`src/rtl/seq_step_pkg.sv`:
```
// Shared display helpers for seq_step_counter: segment bit order, a
// hex-to-seven-segment encoder and a binary-to-BCD converter.
package seq_step_pkg;

    // Segment bit positions inside a 7-bit digit pattern
    localparam int unsigned SEG_A = 0;
    localparam int unsigned SEG_B = 1;
    localparam int unsigned SEG_C = 2;
    localparam int unsigned SEG_D = 3;
    localparam int unsigned SEG_E = 4;
    localparam int unsigned SEG_F = 5;
    localparam int unsigned SEG_G = 6;

    // Converter is sized for the widest display (4 digits, 0..9999)
    localparam int unsigned BCD_IN_W  = 14;
    localparam int unsigned BCD_OUT_W = 16;

    // Active-high segment pattern for one hex digit
    function automatic logic [6:0] seg_encode(input logic [3:0] digit);
        logic [6:0] seg;
        seg = '0;
        unique case (digit)
            4'h0: seg = 7'h3f;
            4'h1: seg = 7'h06;
            4'h2: seg = 7'h5b;
            4'h3: seg = 7'h4f;
            4'h4: seg = 7'h66;
            4'h5: seg = 7'h6d;
            4'h6: seg = 7'h7d;
            4'h7: seg = 7'h07;
            4'h8: seg = 7'h7f;
            4'h9: seg = 7'h6f;
            4'ha: seg = 7'h77;
            4'hb: seg = 7'h7c;
            4'hc: seg = 7'h39;
            4'hd: seg = 7'h5e;
            4'he: seg = 7'h79;
            4'hf: seg = 7'h71;
            default: seg = '0;
        endcase
        return seg;
    endfunction

    // Combinational double-dabble: shift-and-add-3
    function automatic logic [BCD_OUT_W-1:0] bin_to_bcd(input logic [BCD_IN_W-1:0] bin);
        logic [BCD_OUT_W-1:0] bcd;
        bcd = '0;
        for (int i = BCD_IN_W - 1; i >= 0; i--) begin
            for (int d = 0; d < BCD_OUT_W / 4; d++) begin
                if (bcd[4*d +: 4] >= 4'd5) begin
                    bcd[4*d +: 4] = bcd[4*d +: 4] + 4'd3;
                end
            end
            bcd = {bcd[BCD_OUT_W-2:0], bin[i]};
        end
        return bcd;
    endfunction

endpackage

```
`src/rtl/key_debounce.sv`:
```
// Push-button conditioner: 2-flop synchroniser followed by a counting
// debouncer. Emits a one-cycle press pulse on an accepted 1->0 level change.
module key_debounce #(
    parameter int unsigned DEBOUNCE_CYCLES = 500000
) (
    input  logic clock,
    input  logic reset,
    input  logic key,
    output logic press
);

    localparam int unsigned CW = (DEBOUNCE_CYCLES > 1) ? $clog2(DEBOUNCE_CYCLES) : 1;
    localparam logic [CW-1:0] CNT_LAST = CW'(DEBOUNCE_CYCLES - 1);

    logic          sync1_q, sync2_q;
    logic          stable_q, stable_d;
    logic [CW-1:0] cnt_q, cnt_d;
    logic          press_q, press_d;

    // Synchroniser and debouncer state; idle level is released (1)
    always_ff @(posedge clock or negedge reset) begin
        if (!reset) begin
            sync1_q  <= 1'b1;
            sync2_q  <= 1'b1;
            stable_q <= 1'b1;
            cnt_q    <= '0;
            press_q  <= 1'b0;
        end else begin
            sync1_q  <= key;
            sync2_q  <= sync1_q;
            stable_q <= stable_d;
            cnt_q    <= cnt_d;
            press_q  <= press_d;
        end
    end

    // Count consecutive disagreeing samples; any agreement clears the count
    always_comb begin
        stable_d = stable_q;
        cnt_d    = '0;
        press_d  = 1'b0;
        if (sync2_q != stable_q) begin
            if (cnt_q == CNT_LAST) begin
                stable_d = sync2_q;
                press_d  = stable_q & ~sync2_q;
            end else begin
                cnt_d = cnt_q + 1'b1;
            end
        end
    end

    assign press = press_q;

endmodule

```
`src/rtl/seq_step_counter.sv`:
```
// Debounced bidirectional arithmetic-sequence counter with a multi-digit
// active-low seven-segment display. KEY[0] steps by STEP, KEY[1] flips the
// direction; the value wraps between INIT and TOP in both directions.
// Optional build macro LEADING_ZERO_BLANK_EN blanks leading zero digits.
module seq_step_counter
    import seq_step_pkg::*;
#(
    parameter int unsigned DIGITS          = 2,
    parameter int unsigned STEP            = 2,
    parameter int unsigned INIT            = 2,
    parameter int unsigned DEBOUNCE_CYCLES = 500000
) (
    input  logic                            clock,
    input  logic                            reset,
    input  logic [1:0]                      KEY,
    output logic [7*DIGITS-1:0]             HEX,
    output logic [$clog2(10**DIGITS)-1:0]   value,
    output logic                            down,
    output logic                            wrap
);

    localparam int unsigned VW      = $clog2(10**DIGITS);
    localparam int unsigned BW      = 4 * DIGITS;
    localparam int unsigned MAX_VAL = 10**DIGITS - 1;
    localparam int unsigned TOP     = INIT + ((MAX_VAL - INIT) / STEP) * STEP;

    logic          step_ev, dir_ev;
    logic [VW-1:0] value_q, value_d;
    logic          down_q, down_d;
    logic          wrap_q, wrap_d;
    logic [BW-1:0] bcd;

    key_debounce #(
        .DEBOUNCE_CYCLES(DEBOUNCE_CYCLES)
    ) u_key_step (
        .clock(clock),
        .reset(reset),
        .key  (KEY[0]),
        .press(step_ev)
    );

    key_debounce #(
        .DEBOUNCE_CYCLES(DEBOUNCE_CYCLES)
    ) u_key_dir (
        .clock(clock),
        .reset(reset),
        .key  (KEY[1]),
        .press(dir_ev)
    );

    // Sequence value, direction and wrap pulse
    always_ff @(posedge clock or negedge reset) begin
        if (!reset) begin
            value_q <= VW'(INIT);
            down_q  <= 1'b0;
            wrap_q  <= 1'b0;
        end else begin
            value_q <= value_d;
            down_q  <= down_d;
            wrap_q  <= wrap_d;
        end
    end

    // Step uses the current direction; a same-cycle toggle applies afterwards
    always_comb begin
        int unsigned cur;
        cur     = 32'(value_q);
        value_d = value_q;
        down_d  = down_q ^ dir_ev;
        wrap_d  = 1'b0;
        if (step_ev) begin
            if (!down_q) begin
                if (cur + STEP > TOP) begin
                    value_d = VW'(INIT);
                    wrap_d  = 1'b1;
                end else begin
                    value_d = VW'(cur + STEP);
                end
            end else begin
                if (cur < INIT + STEP) begin
                    value_d = VW'(TOP);
                    wrap_d  = 1'b1;
                end else begin
                    value_d = VW'(cur - STEP);
                end
            end
        end
    end

    assign bcd = BW'(bin_to_bcd(BCD_IN_W'(value_q)));

    // Per-digit encode, scanning from the most significant digit down
    always_comb begin
        logic [3:0] digit;
        logic [6:0] seg;
`ifdef LEADING_ZERO_BLANK_EN
        logic       lead;
        lead = 1'b1;
`endif
        HEX = '1;
        for (int d = DIGITS - 1; d >= 0; d--) begin
            digit = bcd[4*d +: 4];
            seg   = seg_encode(digit);
`ifdef LEADING_ZERO_BLANK_EN
            if (lead && digit == 4'd0 && d != 0) begin
                seg = '0;
            end else begin
                lead = 1'b0;
            end
`endif
            HEX[7*d +: 7] = ~seg;
        end
    end

    assign value = value_q;
    assign down  = down_q;
    assign wrap  = wrap_q;

endmodule

```
`config.mk`:
```
export PLATFORM = asap7
export DESIGN_NAME = seq_step_counter
export DESIGN_NICKNAME = d
export VERILOG_FILES = /design/src/rtl/seq_step_pkg.sv /design/src/rtl/key_debounce.sv /design/src/rtl/seq_step_counter.sv
export SDC_FILE = /design/constraint.sdc
export NUM_CORES = 1
export LEC_CHECK = 0
export ABC_AREA = 1
export BUFFER_PORTS_ARGS = -buffer_cell BUFx4_ASAP7_75t_R
export CORE_MARGIN = 1
export CORE_UTILIZATION = 30
export CORNER = BC
export DETAILED_ROUTE_END_ITERATION = 7
export GPL_TIMING_DRIVEN = 0
export PLACE_DENSITY = 0.45
export RECOVER_POWER = 100
export SLEW_MARGIN = 20
export SYNTH_ARGS = -nofsm -noshare
export SYNTH_HDL_FRONTEND = slang
export SYNTH_HIERARCHICAL = 1
export SYNTH_MINIMUM_KEEP_SIZE = 0
export SYNTH_SLANG_ARGS = --single-unit
```
`constraint.sdc`:
```
# times in ps, capacitances in fF
create_clock -name clock -period 520 [get_ports clock]
set_input_delay 0 -clock clock [delete_from_list [all_inputs] [get_ports clock]]
set_output_delay 0 -clock clock [all_outputs]
set_load 10 [all_outputs]
```
# Word-level counts from Yosys, hierarchy flattened
# Memories as Yosys holds them, arrays and structs flattened.
# Cells that the tools add are included.
[totals] elab_cells=64 rom_bits=224 mem_count=2 regBits=55 inputBits=4 output_inout_bits=23
[mem_list] name="(name not given)" words=16 word_bits=7 read_ports=1 rd_clocked_by_memory_dff=0 wr=0 line_no="seq_step_pkg.sv:22" text="unique case (digit)"
[mem_list] name="(name not given)" words=16 word_bits=7 read_ports=1 rd_clocked_by_memory_dff=0 wr=0 line_no="seq_step_pkg.sv:22"
[op_classes] reduce_logical=2 muxes=20 n_eq_ne=4 bitwise=7 addsub=9 n_lt_le_gt_ge=7
[ops] cell="$mux W19" count=4
[ops] cell="$add A19 B1 Y19 const B" count=2
[ops] cell="$eq A19 B19 Y1 const B" count=2
[ops] cell="$gt A32 B7 Y1 const B" count=1
[ops] cell="$mux W7" count=3
[ops] cell="$mux W4" count=4
[ops] cell="$not A7 Y7" count=2
[ops] cell="$add A4 B2 Y4 const B" count=3
[ops] cell="$ge A4 B3 Y1 const B" count=3
[ops] cell="$add A7 B2 Y8 const B" count=1
[ops] cell="$mux W1" count=8
[ops] cell="$lt A7 B3 Y1 const B" count=1
[ops] cell="$sub A7 B2 Y7 const B" count=1
[ops] cell="$ge A3 B3 Y1 const B" count=2
[ops] cell="$add A3 B2 Y4 const B" count=1
[ops] cell="$reduce_and A2 Y1" count=2
[ops] cell="$add A3 B2 Y3 const B" count=1
[ops] cell="$mux W3" count=1
[ops] cell="$and A1 B1 Y1" count=2
[ops] cell="$ne A1 B1 Y1" count=2
[ops] cell="$not A1 Y1" count=2
[ops] cell="$xor A1 B1 Y1" count=1

# Depth between registers and ports, before layout
# Gate-level depths: netlist of run 1.
# An unclocked memory read counts as a cell.
[depth] depth_word=10 ltp_mapped=15

# Hierarchy
# Netlist of run 1, hierarchy kept.
[by_module_without_submodules] mod="key_debounce" area_per_inst_um2=19.858 seq_area_each_um2=8.719 cells_per_inst=138 n_inst=2
[by_module_without_submodules] mod="seq_step_counter" area_per_inst_um2=17.117 seq_area_each_um2=3.033 cells_per_inst=154 n_inst=1

# Worst setup path after synthesis of run 1
# Ideal clock, no wire load.
[synth_timing] kind="reg2out" start="register value_q[6] (netlist: value[6])" end="output port HEX[2]" n_path_buf=1 path_stages_with_launch=14 t_required_ps=520.0 arrival_time_ps=291.8 setup_slack_ps=228.2 path_cell_list="DFFASRHQNx1 -> BUFx6f -> INVx6 -> AND3x2 -> INVx1 -> OAI21x1 -> XOR2x2 -> NAND2x2 -> INVx2 -> NAND2x1 -> OA21x2 -> AOI21x1 -> XOR2x2 -> NOR2x1"
[synth_between] elab_chain_len=10 word_cells_on_any_way=14
[synth_rtl] item="start, declared" line_no="seq_step_counter.sv:28" text="logic [VW-1:0] value_q, value_d;"
[synth_rtl] item="start signal, assigned" line_no="seq_step_counter.sv:54" text="value_q <= VW'(INIT);"
[synth_rtl] item="start signal, assigned" line_no="seq_step_counter.sv:58" text="value_q <= value_d;"
[synth_rtl] item="$add A3 B2 Y4 or $ge A3 B3 Y1 (tied branches)" line_no="seq_step_pkg.sv:51, seq_step_pkg.sv:50"
[synth_rtl] item="$mux W4 *" line_no="seq_step_pkg.sv:50" text="if (bcd[4*d +: 4] >= 4'd5) begin"
[synth_rtl] item="$ge A4 B3 Y1 or $add A4 B2 Y4 (tied branches)" line_no="seq_step_pkg.sv:50, seq_step_pkg.sv:51"
[synth_rtl] item="$mux W4 *" line_no="seq_step_pkg.sv:50"
[synth_rtl] item="$add A4 B2 Y4 or $ge A4 B3 Y1 (tied branches)" line_no="seq_step_pkg.sv:51, seq_step_pkg.sv:50"
[synth_rtl] item="$mux W4 *" line_no="seq_step_pkg.sv:50"
[synth_rtl] item="$add A4 B2 Y4 or $ge A4 B3 Y1 (tied branches)" line_no="seq_step_pkg.sv:51, seq_step_pkg.sv:50"
[synth_rtl] item="$mux W4 *" line_no="seq_step_pkg.sv:50"
[synth_rtl] item="$mem_v2 Z16 W7 *"
[synth_rtl] item="$not A7 Y7 *" line_no="seq_step_counter.sv:111" text="HEX[7*d +: 7] = ~seg;"
[synth_rtl] item="end, declared" line_no="seq_step_counter.sv:16" text="output logic [7*DIGITS-1:0] HEX,"
# Mark *: on every way between the ends. The rest lies on a longest branch, timed or not.

# Worst setup path after layout of run 1
[layout_timing] start="register value_q[4] (netlist: value[4])" end="output port HEX[8]"
[layout_between] elab_chain_len=10 word_cells_on_any_way=17
[layout_rtl] item="$add A3 B2 Y4 or $ge A3 B3 Y1 (tied branches)" line_no="seq_step_pkg.sv:51, seq_step_pkg.sv:50"
[layout_rtl] item="$mux W4 *" line_no="seq_step_pkg.sv:50"
[layout_rtl] item="$add A4 B2 Y4 or $ge A4 B3 Y1 (tied branches)" line_no="seq_step_pkg.sv:51, seq_step_pkg.sv:50"
[layout_rtl] item="$mux W4" line_no="seq_step_pkg.sv:50"
[layout_rtl] item="$add A4 B2 Y4 or $ge A4 B3 Y1 (tied branches)" line_no="seq_step_pkg.sv:51, seq_step_pkg.sv:50"
[layout_rtl] item="$mux W4" line_no="seq_step_pkg.sv:50"
[layout_rtl] item="$add A4 B2 Y4, or another cell as far along" line_no="seq_step_pkg.sv:51" text="bcd[4*d +: 4] = bcd[4*d +: 4] + 4'd3;"
[layout_rtl] item="$mux W4 or $mux W3 (tied branches)" line_no="seq_step_pkg.sv:50"
[layout_rtl] item="$mem_v2 Z16 W7 *"
[layout_rtl] item="$not A7 Y7 *" line_no="seq_step_counter.sv:111"
# Marks and branches as above.

==> results of run 1 <==
[area by class of cell]
type | count | area (um2)
clock inverter | 2 | 0.1458
fill | 959 | 120.0
tap | 100 | 2.916
clock buffer | 6 | 0.6853
tie | 55 | 2.406
buffer | 8 | 0.6853
inverter | 73 | 3.426
timing repair buffer | 38 | 3.003
sequential | 54 | 20.47
multi-input combinational | 291 | 31.48
[critical path: stages, from the launching register on]
cell and delay (ps):
DFFASRHQNx1 41, BUFx2 31, INVx8 10, NAND2x1 18, AOI21x1 16, OAI21x1 25
XOR2x2 33, NAND2x1 13, INVx1 15, NAND2x1 10, OA21x2 20, AOI21x1 18
INVx1 21, AOI21x1 17, AND2x2 20, BUFx4 25
[metal layers]
| layer | wire (um) | part of all wire [%] | vias to the layer above |
|---|---|---|---|
| M1 | - | - | 1480 |
| M2 | 413 | 44 | 2006 |
| M3 | 477 | 50 | 78 |
| M4 | 34 | 3.6 | 22 |
| M5 | 22 | 2.3 | 0 |
| M6 | 0 | 0 | 0 |
| M7 | 0 | 0 | - |
[final timing paths]
kind	from	endpoint	slack, ps	cells past startpoint
setup / recovery	value[4]	HEX[8]	139	15
hold / removal	KEY[0]	u_key_step/sync1_q	5	5
setup reg to reg	value[2]	value[1]	308	7
hold reg to reg	u_key_dir/sync1_q	u_key_dir/sync2_q	32	1
max in group asynchronous	reset	value[1]	432	5
min in group asynchronous	reset	u_key_dir/stable_q	7	5
[layout by cell type (no fill, tap or decap), drive strengths merged, types with 3 or more instances in the layout]
cell       netlist  routed
XNOR2            3       3
AND2            23      23
OR2              3       3
INV             73      75
AND4             5       5
OA21            11      11
NAND2           57      57
DFFASRHQN       54      54
AO21            23      23
NOR2            63      63
NAND3           13      13
TIEHI            3      54
NOR3             9       9
OAI21           21      21
XOR2            12      12
AOI21           23      23
BUF              8      52
AND3            18      18
[through the flow]
| stage | instance area (um2) | util [%] | hold WS, ps | instances |
|---|---|---|---|---|
| 2_1_floorplan | 59.06 | - | -25.79 | 481 |
| 3_3_place_gp | 64.53 | 34.85 | 6.372 | 606 |
| 3_5_place_dp | 64.53 | 34.85 | 6.331 | 606 |
| 4_1_cts | 66.31 | 35.81 | 2.237 | 627 |
| 5_1_grt | 65.22 | 35.22 | 2.490 | 627 |
| 6_report | 65.22 | 35.22 | 4.851 | 627 |
[flip-flops by register name, summed over array words and instances (netlist names)]
name,count
u_key_dir/cnt_q,19
down,1
u_key_step/cnt_q,19
u_key_dir/sync1_q,1
u_key_step/sync1_q,1
wrap,1
u_key_dir/press,1
value,6
u_key_step/sync2_q,1
u_key_dir/stable_q,1
u_key_step/press,1
u_key_step/stable_q,1
u_key_dir/sync2_q,1
[cell families after synthesis]
| kind of cell | share of synthesized area, % |
|---|---|
| AND/OR/NAND/NOR | 36.10 |
| AO/OA/AOI/OAI | 15.88 |
| buffers and inverters | 7.465 |
| flip-flops | 36.02 |
| XOR/XNOR | 4.233 |
| other | 0.3079 |
[power groups by stage]
stage | Combinational [mW] | Clock [mW] | Sequential [mW]
2_1_floorplan | 0.0110 | 0 | 0.0957
3_3_place_gp | 0.0161 | 0 | 0.0960
3_5_place_dp | 0.0161 | 0 | 0.0960
4_1_cts | 0.0184 | 0.0896 | 0.0929
5_1_grt | 0.0194 | 0.0939 | 0.0931
6_report | 0.0180 | 0.0865 | 0.0929
==> key figures, run 1 <==
Global routing
  • M2 Track Usage GR: 11.12%
  • Vias in the first global route: 3,437
  • GRT M4 Usage: 1.182%
  • First-pass GRT wire length: 1602 um
  • Pin count of the biggest net entering global routing: 49
  • Total GRT Usage: 4.945%
  • M3 usage: 10.29%
  • Busiest grt layer: M2
  • GR Overflow Total: 0

Clocking
  • CTS Buf Count: 5
  • Deepest level of the CTS H-tree: 2
  • Hold_buf cts: 13
  • CTS sink count: 54
  • CTS resizes: 0
  • Clock Pin Slew Worst Setup and Hold Paths: 23 ps
  • Worst-Skew Late Latency: 46 ps
  • Clk root buf: BUFx4
  • Post-CTS Setup Inserts: 0
  • TritonCTS clock tree: done
  • Max clock buf depth: 2

Pwr
  • Power Density: 3027 nW/um2
  • Seq pwr share: 47.1%
  • Leakage: 33.14 nW
  • NetSw: 67.30 uW
  • Pwr Total: 197.4 uW
  • Int Pwr: 130.1 uW
  • Max VDD drop: 1.627 mV
  • Sw frac: 34.10%
  • Part of the power in the clock network: 43.8%
  • Comb pwr share: 9.1%

Detailed routing
  • # DRC: 0
  • Post-route ant nets: 0
  • Number of iterations in the first detailed-routing pass: 2
  • Avg WL per Cell: 1.512 um
  • Via Count: 3,586
  • Drt total wl: 948 um
  • DR iter-0 viols: 85
  • Vias/cell: 5.719

Critical path
  • Setup CP Type: reg -> out
  • CP Launch Type: register
  • Required @ worst endpoint: 520 ps
  • Worst EP arrival: 381 ps
  • Worst-path maximum fanout: 9
  • CP endpoint kind: primary output

Synthesis
  • Top-count cell post-synth: INVx1
  • Post-synthesis sequential area ratio: 36.02%
  • Area leader, netlist: DFFASRHQNx1
  • Yosys top cell area share: 36.02%
  • Seq cells post-synth: 54
  • Ranking of synthesized cells by area: DFFASRHQNx1 (36%), NOR2x1 (7.9%), NAND2x1 (7.2%)
  • Mapped Cells: 430
  • Top_reg_cell synth: DFFASRHQNx1
  • Synth cell count leaders: INVx1 (64), DFFASRHQNx1 (54), NOR2x1 (51), NAND2x1 (47)
  • Syn Area/Cell: 0.1322 um2
  • Warnings, synthesis: 34
  • Share of flip-flops with an asynchronous set or reset: 100.0%
  • Post-Synthesis Cell Area: 56.83 um2
  • Unique cell type count in the Yosys netlist: 37

Placement
  • GP Congestion: 0.5247
  • Post-DP HPWL: 713.2 um
  • Number of buffers added on ports: 25
  • Dpl ws: 212.1 ps

STA
  • Slew Viols, Final: 0
  • Max Clk Rate: 2623 MHz
  • Final TNS setup: 0 ps
  • Setup violators final: 0
  • Endpoints failing hold: 0
  • Relative slew slack: 45.26%
  • Fin crit share: 73.31%
  • Final worst slack: 138.8 ps
  • Crit path time final: 381.2 ps
  • Setup Skew: 4.047 ps
  • Actual slew at the worst max-slew pin: 175.2 ps
  • Unrepaired setup endpoints after global routing: no

Run
  • Max cap viols: 0

Floorplanning
  • Die H: 15.76 um
  • Die width: 15.76 um
  • Die area: 248.5 um2
  • Initial core utilization: 30.69%
  • Std-Cell Rows: 50
  • Io pins: 27
  • Core area: 185.2 um2

Finish
  • Diodes inserted: 0
  • Final net count: 530
  • Share of cells above drive strength 1: 25.24%
  • Synth-to-Final Area Change: 14.75%

Worst hold path
  • Min-delay worst type: in -> reg

Run status
  • Status: completed
Note: power is estimated with default switching activity, not from simulation.
==> run 2: changes to the inputs <==
--- a/config.mk
+++ b/config.mk
@@ -5,14 +5,14 @@
 export SDC_FILE = /design/constraint.sdc
 export NUM_CORES = 1
 export LEC_CHECK = 0
-export ABC_AREA = 1
+export ABC_AREA = 0
 export BUFFER_PORTS_ARGS = -buffer_cell BUFx4_ASAP7_75t_R
 export CORE_MARGIN = 1
 export CORE_UTILIZATION = 30
 export CORNER = BC
 export DETAILED_ROUTE_END_ITERATION = 7
 export GPL_TIMING_DRIVEN = 0
-export PLACE_DENSITY = 0.45
+export PLACE_DENSITY = 0.47
 export RECOVER_POWER = 100
 export SLEW_MARGIN = 20
 export SYNTH_ARGS = -nofsm -noshare
==> constraint.sdc (replaced) <==
# times in ps, capacitances in fF
create_clock -name clock -period 305 [get_ports clock]
set_input_delay 0 -clock clock [delete_from_list [all_inputs] [get_ports clock]]
set_output_delay 0 -clock clock [all_outputs]
set_load 10 [all_outputs]
==> key figures, run 2 <==
Critical path
  • Reg-to-reg setup timing slack: 93 ps (was 308 ps)
  • R2R depth: 5 (was 7)
  • Critical Path Source: value[2] (was value[4])
  • CP endpoint kind: primary output (unchanged)
  • Worst-path maximum fanout: 10 (was 9)
  • CP Launch Type: register (unchanged)
  • Worst EP arrival: 266 ps (was 381 ps)
  • Worst R2R End: u_key_dir/cnt_q[10] (was value[1])
  • Setup CP Type: reg -> out (unchanged)
  • Critical Path End: HEX[2] (was HEX[8])
  • Required @ worst endpoint: 305 ps (was 520 ps)
  • Reg-to-Reg Start: u_key_dir/cnt_q[0] (was value[2])

Detailed routing
  • Number of iterations in the first detailed-routing pass: 4 (was 2)
  • DR iter-0 viols: 175 (was 85)
  • # DRC: 0 (unchanged)
  • Post-route ant nets: 0 (unchanged)
  • Avg WL per Cell: 1.974 um (was 1.512 um)
  • Vias/cell: 6.962 (was 5.719)
  • Drt total wl: 1234 um (was 948 um)
  • Via Count: 4,351 (was 3,586)

Synthesis
  • Post-Synthesis Cell Area: 57.26 um2 (was 56.83 um2)
  • Share of flip-flops with an asynchronous set or reset: 100.0% (unchanged)
  • Largest family of logic cells by synthesized area: simple AND/OR/NAND/NOR gates (unchanged)
  • Post-synthesis sequential area ratio: 35.75% (was 36.02%)
  • Warnings, synthesis: 34 (unchanged)
  • Post-synthesis xor/xnor area fraction: 3.361% (was 4.233%)
  • Adder-cell share of the synthesized area: 0% (unchanged)
  • Ranking of synthesized cells by area: DFFASRHQNx1 (36%), AND3x1 (5.8%), OR3x1 (4.9%) (was DFFASRHQNx1 (36%), NOR2x1 (7.9%), NAND2x1 (7.2%))
  • Unique cell type count in the Yosys netlist: 40 (was 37)
  • Yosys top cell area share: 35.75% (was 36.02%)
  • Synth cell count leaders: DFFASRHQNx1 (54), INVx1 (42), AND3x1 (38), OR3x1 (32), NAND2x1 (31) (was INVx1 (64), DFFASRHQNx1 (54), NOR2x1 (51), NAND2x1 (47))
  • Mapped Cells: 428 (was 430)
  • Seq cells post-synth: 54 (unchanged)
  • Top_reg_cell synth: DFFASRHQNx1 (unchanged)
  • Post-synthesis compound-gate area fraction: 19.56% (was 15.88%)
  • Area leader, netlist: DFFASRHQNx1 (unchanged)
  • Simple-Gate Fraction of Synth Area: 31.98% (was 36.10%)
  • Syn Area/Cell: 0.1338 um2 (was 0.1322 um2)
  • Top-count cell post-synth: DFFASRHQNx1 (was INVx1)

Placement
  • Dpl cells: 604 (was 606)
  • GP Congestion: 0.5460 (was 0.5247)
  • Area after DPL: 64.95 um2 (was 64.53 um2)
  • Post-DP HPWL: 857.9 um (was 713.2 um)
  • Dpl ws: 104.6 ps (was 212.1 ps)
  • Number of buffers added on ports: 25 (unchanged)

Floorplanning
  • Core area: 185.9 um2 (was 185.2 um2)
  • Std-Cell Rows: 50 (unchanged)
  • Initial core utilization: 30.80% (was 30.69%)
  • Die area: 250.1 um2 (was 248.5 um2)
  • Die H: 15.81 um (was 15.76 um)
  • Die width: 15.81 um (was 15.76 um)
  • Io pins: 27 (unchanged)

Clocking
  • CTS Buf Count: 5 (unchanged)
  • Worst-Skew Late Latency: 46 ps (about the same)
  • Clk root buf: BUFx4 (unchanged)
  • Max clock buf depth: 2 (unchanged)
  • Clock Pin Slew Worst Setup and Hold Paths: 22 ps (was 23 ps)
  • CTS sink count: 54 (unchanged)
  • TritonCTS clock tree: done (unchanged)
  • Deepest level of the CTS H-tree: 2 (unchanged)

Finish
  • Commonest non-fill, non-tap cells in the layout: DFFASRHQNx1 (54), TIEHIx1 (54), BUFx2 (49) (was INVx1 (68), DFFASRHQNx1 (54), TIEHIx1 (54))
  • Share of cells above drive strength 1: 29.71% (was 25.24%)
  • Finished Cell Area: 65.97 um2 (was 65.22 um2)
  • Diodes inserted: 0 (unchanged)
  • Synth-to-Final Area Change: 15.23% (was 14.75%)
  • Final non-filler cell total: 625 (was 627)
  • Final net count: 528 (was 530)

Worst hold path
  • Hold-critical path depth: 5 (unchanged)
  • Min-delay worst type: in -> reg (unchanged)

Global routing
  • Pin count of the biggest net entering global routing: 48 (was 49)
  • GR Overflow Total: 0 (unchanged)
  • Total GRT Usage: 6.021% (was 4.945%)
  • Vias in the first global route: 3,854 (was 3,437)
  • First-pass GRT wire length: 1970 um (was 1602 um)

STA
  • Relative slew slack: 48.39% (was 45.26%)
  • Setup Skew: 4.274 ps (was 4.047 ps)
  • Fin crit share: 87.23%
  • Final TNS setup: 0 ps (unchanged)
  • Final worst slack: 38.96 ps (was 138.8 ps)
  • Max Clk Rate: 3759 MHz
  • Setup violators final: 0 (unchanged)
  • Endpoints failing hold: 0 (unchanged)
  • Crit path time final: 266.0 ps
  • Actual slew at the worst max-slew pin: 165.1 ps (was 175.2 ps)
  • Slew Viols, Final: 0 (unchanged)
  • Unrepaired setup endpoints after global routing: no (unchanged)
  • Final hold slack: 4.431 ps (was 4.851 ps)

Pwr
  • NetSw: 108.3 uW (was 67.30 uW)
  • Seq pwr share: 44.5% (was 47.1%)
  • Leakage: 36.90 nW (was 33.14 nW)
  • Power Density: 5430 nW/um2 (was 3027 nW/um2)
  • Max VDD drop: 2.053 mV (was 1.627 mV)
  • Int Pwr: 249.9 uW (was 130.1 uW)
  • Sw frac: 30.23% (was 34.10%)
  • Part of the power in the clock network: 47.2% (was 43.8%)
  • Comb pwr share: 8.4% (was 9.1%)

Run status
  • Status: completed (unchanged)

Run
  • Max cap viols: 0 (unchanged)
run 2: cell count changes after synthesis, sizes merged, moves of 10 or more:
cell	delta
OA211	+10
OR3	+32
AO221	+10
NAND3	-13
BUF	+20
AOI21	-18
OAI21	-10
NAND2	-26
OR4	+16
NOR2	-45
AND3	+21
INV	-27
run 2: cell families (layout without fill, tap and decap cells):
group | after synthesis | in the layout
AOI/OAI and AO/OA | 90 | 90
and+or+nand+nor | 194 | 194
other | 4 | 55
DFF | 54 | 54
buffers and inverters | 74 | 120
xor gates and xnor gates | 12 | 12
run 2: layout make-up:
| cell class | count | area, um2 |
|---|---|---|
| fillers | 951 | 119.9 |
| multi-input cells | 296 | 31.32 |
| flip-flops and latches | 54 | 20.47 |
| well taps | 100 | 2.916 |
| repair buffers | 38 | 2.887 |
| plain buffers | 28 | 2.756 |
| tie cells | 55 | 2.406 |
| inverters | 46 | 2.187 |
| clock buffers | 8 | 1.035 |
run 2: metrics by stage:
stage / power, mW / util, %
after global placement: 0.1906 / 34.94
after CTS: 0.3632 / 36.01
after floorplan: 0.1820 / -
after global routing: 0.3723 / 35.49
final: 0.3582 / 35.49
after detailed placement: 0.1908 / 34.94
run 2: what timing repair did:
action | 4_1_cts | 5_1_grt
setup endpoints to repair | 0 | 0
hold buffers | 13 | 0
setup buffers | 0 | 0
gates resized for setup | 0 | 0
hold endpoints to repair | 56 | 0
run 2: power groups by stage:
stage	Clock [mW]	Combinational [mW]	Sequential [mW]
3_5_place_dp	0	0.0262	0.165
3_3_place_gp	0	0.0261	0.164
4_1_cts	0.174	0.0300	0.159
5_1_grt	0.180	0.0322	0.160
2_1_floorplan	0	0.0180	0.164
6_report	0.169	0.0299	0.159
run 2: worst min-delay path by stage:
stage / startpoint / endpoint / slack [ps]
floorplan: reset / u_key_dir/stable_q / -26
CTS: KEY[0] / u_key_step/sync1_q / 3
global route: KEY[1] / u_key_dir/sync1_q / 3
global placement: KEY[0] / u_key_step/sync1_q / 6
finish: KEY[0] / u_key_step/sync1_q / 4
detailed placement: KEY[0] / u_key_step/sync1_q / 6
run 2: per-layer routing:
metal  vias up  GRT usage (%)  wire [um]
M7           -              0          0
M6           0              0          0
M5           0          1.206         15
M4          18          1.049         67
M3         186          12.18        615
M2        2481          14.74        535
M1        1666              -          -
run 2: critical path, cell delays in order, from the launching register on:
cell and delay [ps]:
DFFASRHQNx1 54, BUFx2 36, BUFx6f 22, AND3x1 27, AO32x1 29, AO221x2 25
BUFx2 26
==> run 3: changes to the inputs <==
--- a/config.mk
+++ b/config.mk
@@ -12,7 +12,7 @@
 export CORNER = BC
 export DETAILED_ROUTE_END_ITERATION = 7
 export GPL_TIMING_DRIVEN = 0
-export PLACE_DENSITY = 0.47
+export PLACE_DENSITY = 0.45
 export RECOVER_POWER = 100
 export SLEW_MARGIN = 20
 export SYNTH_ARGS = -nofsm -noshare
==> constraint.sdc (replaced) <==
# times in ps, capacitances in fF
create_clock -name clock -period 265 [get_ports clock]
set_input_delay 0 -clock clock [delete_from_list [all_inputs] [get_ports clock]]
set_output_delay 0 -clock clock [all_outputs]
set_load 10 [all_outputs]
==> key figures, run 3 (synthesis gave the netlist of run 2 again) <==
Detailed routing
  • Avg WL per Cell: 2.048 um (was 1.974 um)
  • # DRC: 0 (unchanged)
  • Routed M2 length: 562 um (was 535 um)
  • Post-route ant nets: 0 (unchanged)
  • M4 wire len: 59 um (was 67 um)
  • Drt total wl: 1280 um (was 1234 um)
  • DR WL M3: 640 um (was 615 um)
  • Number of iterations in the first detailed-routing pass: 3 (was 4)
  • Via Count: 4,409 (was 4,351)
  • DR iter-0 viols: 115 (was 175)
  • Vias/cell: 7.054 (was 6.962)

Placement
  • Post-DP HPWL: 893.6 um (was 857.9 um)
  • Number of buffers added on ports: 25 (unchanged)
  • GP Congestion: 0.5428 (was 0.5460)

Run status
  • Status: completed (unchanged)

STA
  • Max Clk Rate: 3941 MHz
  • Final TNS setup: 0 ps (unchanged)
  • Slew Viols, Final: 0 (unchanged)
  • Endpoints failing hold: 0 (unchanged)
  • Crit path time final: 253.8 ps
  • Relative slew slack: 50.87% (was 48.39%)
  • Setup Skew: 3.571 ps (was 4.274 ps)
  • Setup violators final: 0 (unchanged)
  • Actual slew at the worst max-slew pin: 157.2 ps (was 165.1 ps)
  • Unrepaired setup endpoints after global routing: no (unchanged)
  • Fin crit share: 95.76%
  • Final hold slack: 4.089 ps (was 4.431 ps)

Finish
  • Diodes inserted: 0 (unchanged)
  • Synth-to-Final Area Change: 15.89% (was 15.23%)
  • Share of cells above drive strength 1: 29.90% (was 29.71%)
  • Filler Cell Count: 914 (was 951)
  • Final net count: 528 (unchanged)
  • Commonest non-fill, non-tap cells in the layout: DFFASRHQNx1 (54), TIEHIx1 (54), BUFx2 (43) (was DFFASRHQNx1 (54), TIEHIx1 (54), BUFx2 (49))

Critical path
  • Cell repeated most along the worst path: BUFx2 (unchanged)
  • Required @ worst endpoint: 265 ps (was 305 ps)
  • Worst-path maximum fanout: 10 (unchanged)
  • CP endpoint kind: primary output (unchanged)
  • Critical Path, Cell by Cell: BUFx2, BUFx2, OA21x2, AO21x1, AO22x1, BUFx2 (was BUFx2, BUFx6f, AND3x1, AO32x1, AO221x2, BUFx2)
  • Setup CP Type: reg -> out (unchanged)
  • Slowest stage cell, crit path: DFFASRHQNx1 (unchanged)
  • Worst EP arrival: 254 ps (was 266 ps)
  • CP Launch Type: register (unchanged)
  • Critical Path Max Stage Delay: 64 ps (was 54 ps)

Clocking
  • Post-CTS Setup Inserts: 0 (unchanged)
  • Max clock buf depth: 2 (unchanged)
  • Deepest level of the CTS H-tree: 2 (unchanged)
  • TritonCTS clock tree: done (unchanged)
  • Clk root buf: BUFx4 (unchanged)
  • Clock Pin Slew Worst Setup and Hold Paths: 23 ps (was 22 ps)
  • CTS sink count: 54 (unchanged)
  • Worst-Skew Late Latency: 45 ps (was 46 ps)
  • CTS Buf Count: 5 (unchanged)

Floorplanning
  • Initial core utilization: 30.80% (unchanged)
  • Die width: 15.81 um (unchanged)
  • Io pins: 27 (unchanged)
  • Die H: 15.81 um (unchanged)
  • Die area: 250.1 um2 (unchanged)
  • Core area: 185.9 um2 (unchanged)
  • Std-Cell Rows: 50 (unchanged)

Pwr
  • Seq pwr share: 45.3% (was 44.5%)
  • Part of the power in the clock network: 46.1% (was 47.2%)
  • NetSw: 130.4 uW (was 108.3 uW)
  • Comb pwr share: 8.5% (was 8.4%)
  • Int Pwr: 274.0 uW (was 249.9 uW)
  • Sw frac: 32.23% (was 30.23%)
  • Power Density: 6095 nW/um2 (was 5430 nW/um2)
  • Max VDD drop: 2.274 mV (was 2.053 mV)
  • Leakage: 37.63 nW (was 36.90 nW)

Worst hold path
  • Min-delay worst type: in -> reg (unchanged)

Global routing
  • GR Overflow Total: 0 (unchanged)
  • Vias in the first global route: 4,017 (was 3,854)
  • Total GRT Usage: 6.312% (was 6.021%)
  • Pin count of the biggest net entering global routing: 48 (unchanged)
  • First-pass GRT wire length: 2054 um (was 1970 um)

Run
  • Max cap viols: 0 (unchanged)
run 3: final timing paths:
path                                startpoint                  end  slack [ps]  depth (start not counted)
setup reg to reg           u_key_step/cnt_q[0]  u_key_step/cnt_q[9]          53                          5
hold reg to reg              u_key_dir/sync1_q    u_key_dir/sync2_q          33                          1
setup / recovery                      value[6]               HEX[7]          11                          6
max in group asynchronous                reset   u_key_dir/cnt_q[4]         199                          5
hold / removal                          KEY[0]   u_key_step/sync1_q           4                          5
min in group asynchronous                reset   u_key_step/sync1_q           7                          5
run 3: layout make-up:
class / instances / area, um2 / area share (%)
Clock buffer: 7 / 0.8602 / 1.296
Inverter: 46 / 2.187 / 3.296
Tie cell: 55 / 2.406 / 3.626
Timing Repair Buffer: 38 / 3.091 / 4.658
Clock inverter: 1 / 0.1021 / 0.1538
Multi-Input combinational cell: 296 / 31.43 / 47.37
Tap cell: 100 / 2.916 / 4.395
Buffer: 28 / 2.887 / 4.351
Sequential cell: 54 / 20.47 / 30.85
run 3: power by group through the flow:
stage          registers, mW  logic, mW  clock network, mW
2_1_floorplan          0.189     0.0207                  0
3_3_place_gp           0.189     0.0299                  0
3_5_place_dp           0.189     0.0302                  0
4_1_cts                0.183     0.0344              0.193
5_1_grt                0.184     0.0367              0.200
6_report               0.183     0.0344              0.187
run 3: critical path, delay by kind of cell, from the launching register on:
family / cells / cell delay, ps
flip-flops: 1 / 64
buffers and inverters: 3 / 88
AO/OA/AOI/OAI: 3 / 53
run 3: through the flow:
step | total power [mW] | worst slack [ps] | utilization (%) | cell area (um2) | cells
4_1_cts | 0.4106 | 11.57 | 35.97 | 66.86 | 625
3_5_place_dp | 0.2195 | 64.25 | 34.94 | 64.95 | 604
2_1_floorplan | 0.2095 | 72.59 | - | 59.49 | 479
5_1_grt | 0.4205 | 3.404 | 35.69 | 66.35 | 625
6_report | 0.4044 | 11.24 | 35.69 | 66.35 | 625
3_3_place_gp | 0.2193 | 62.68 | 34.94 | 64.95 | 604
run 3: layer usage:
layer	global-route usage [%]	vias up	part of all wire (%)
M1	-	1666	-
M2	15.29	2578	44
M3	13.00	153	50
M4	1.018	12	4.6
M5	1.223	0	1.3
M6	0	0	0
M7	0	-	0
run 3: repair_timing:
item	in CTS	in global routing
gates resized for setup	0	0
endpoints found under the hold margin	56	0
hold buffers	13	0
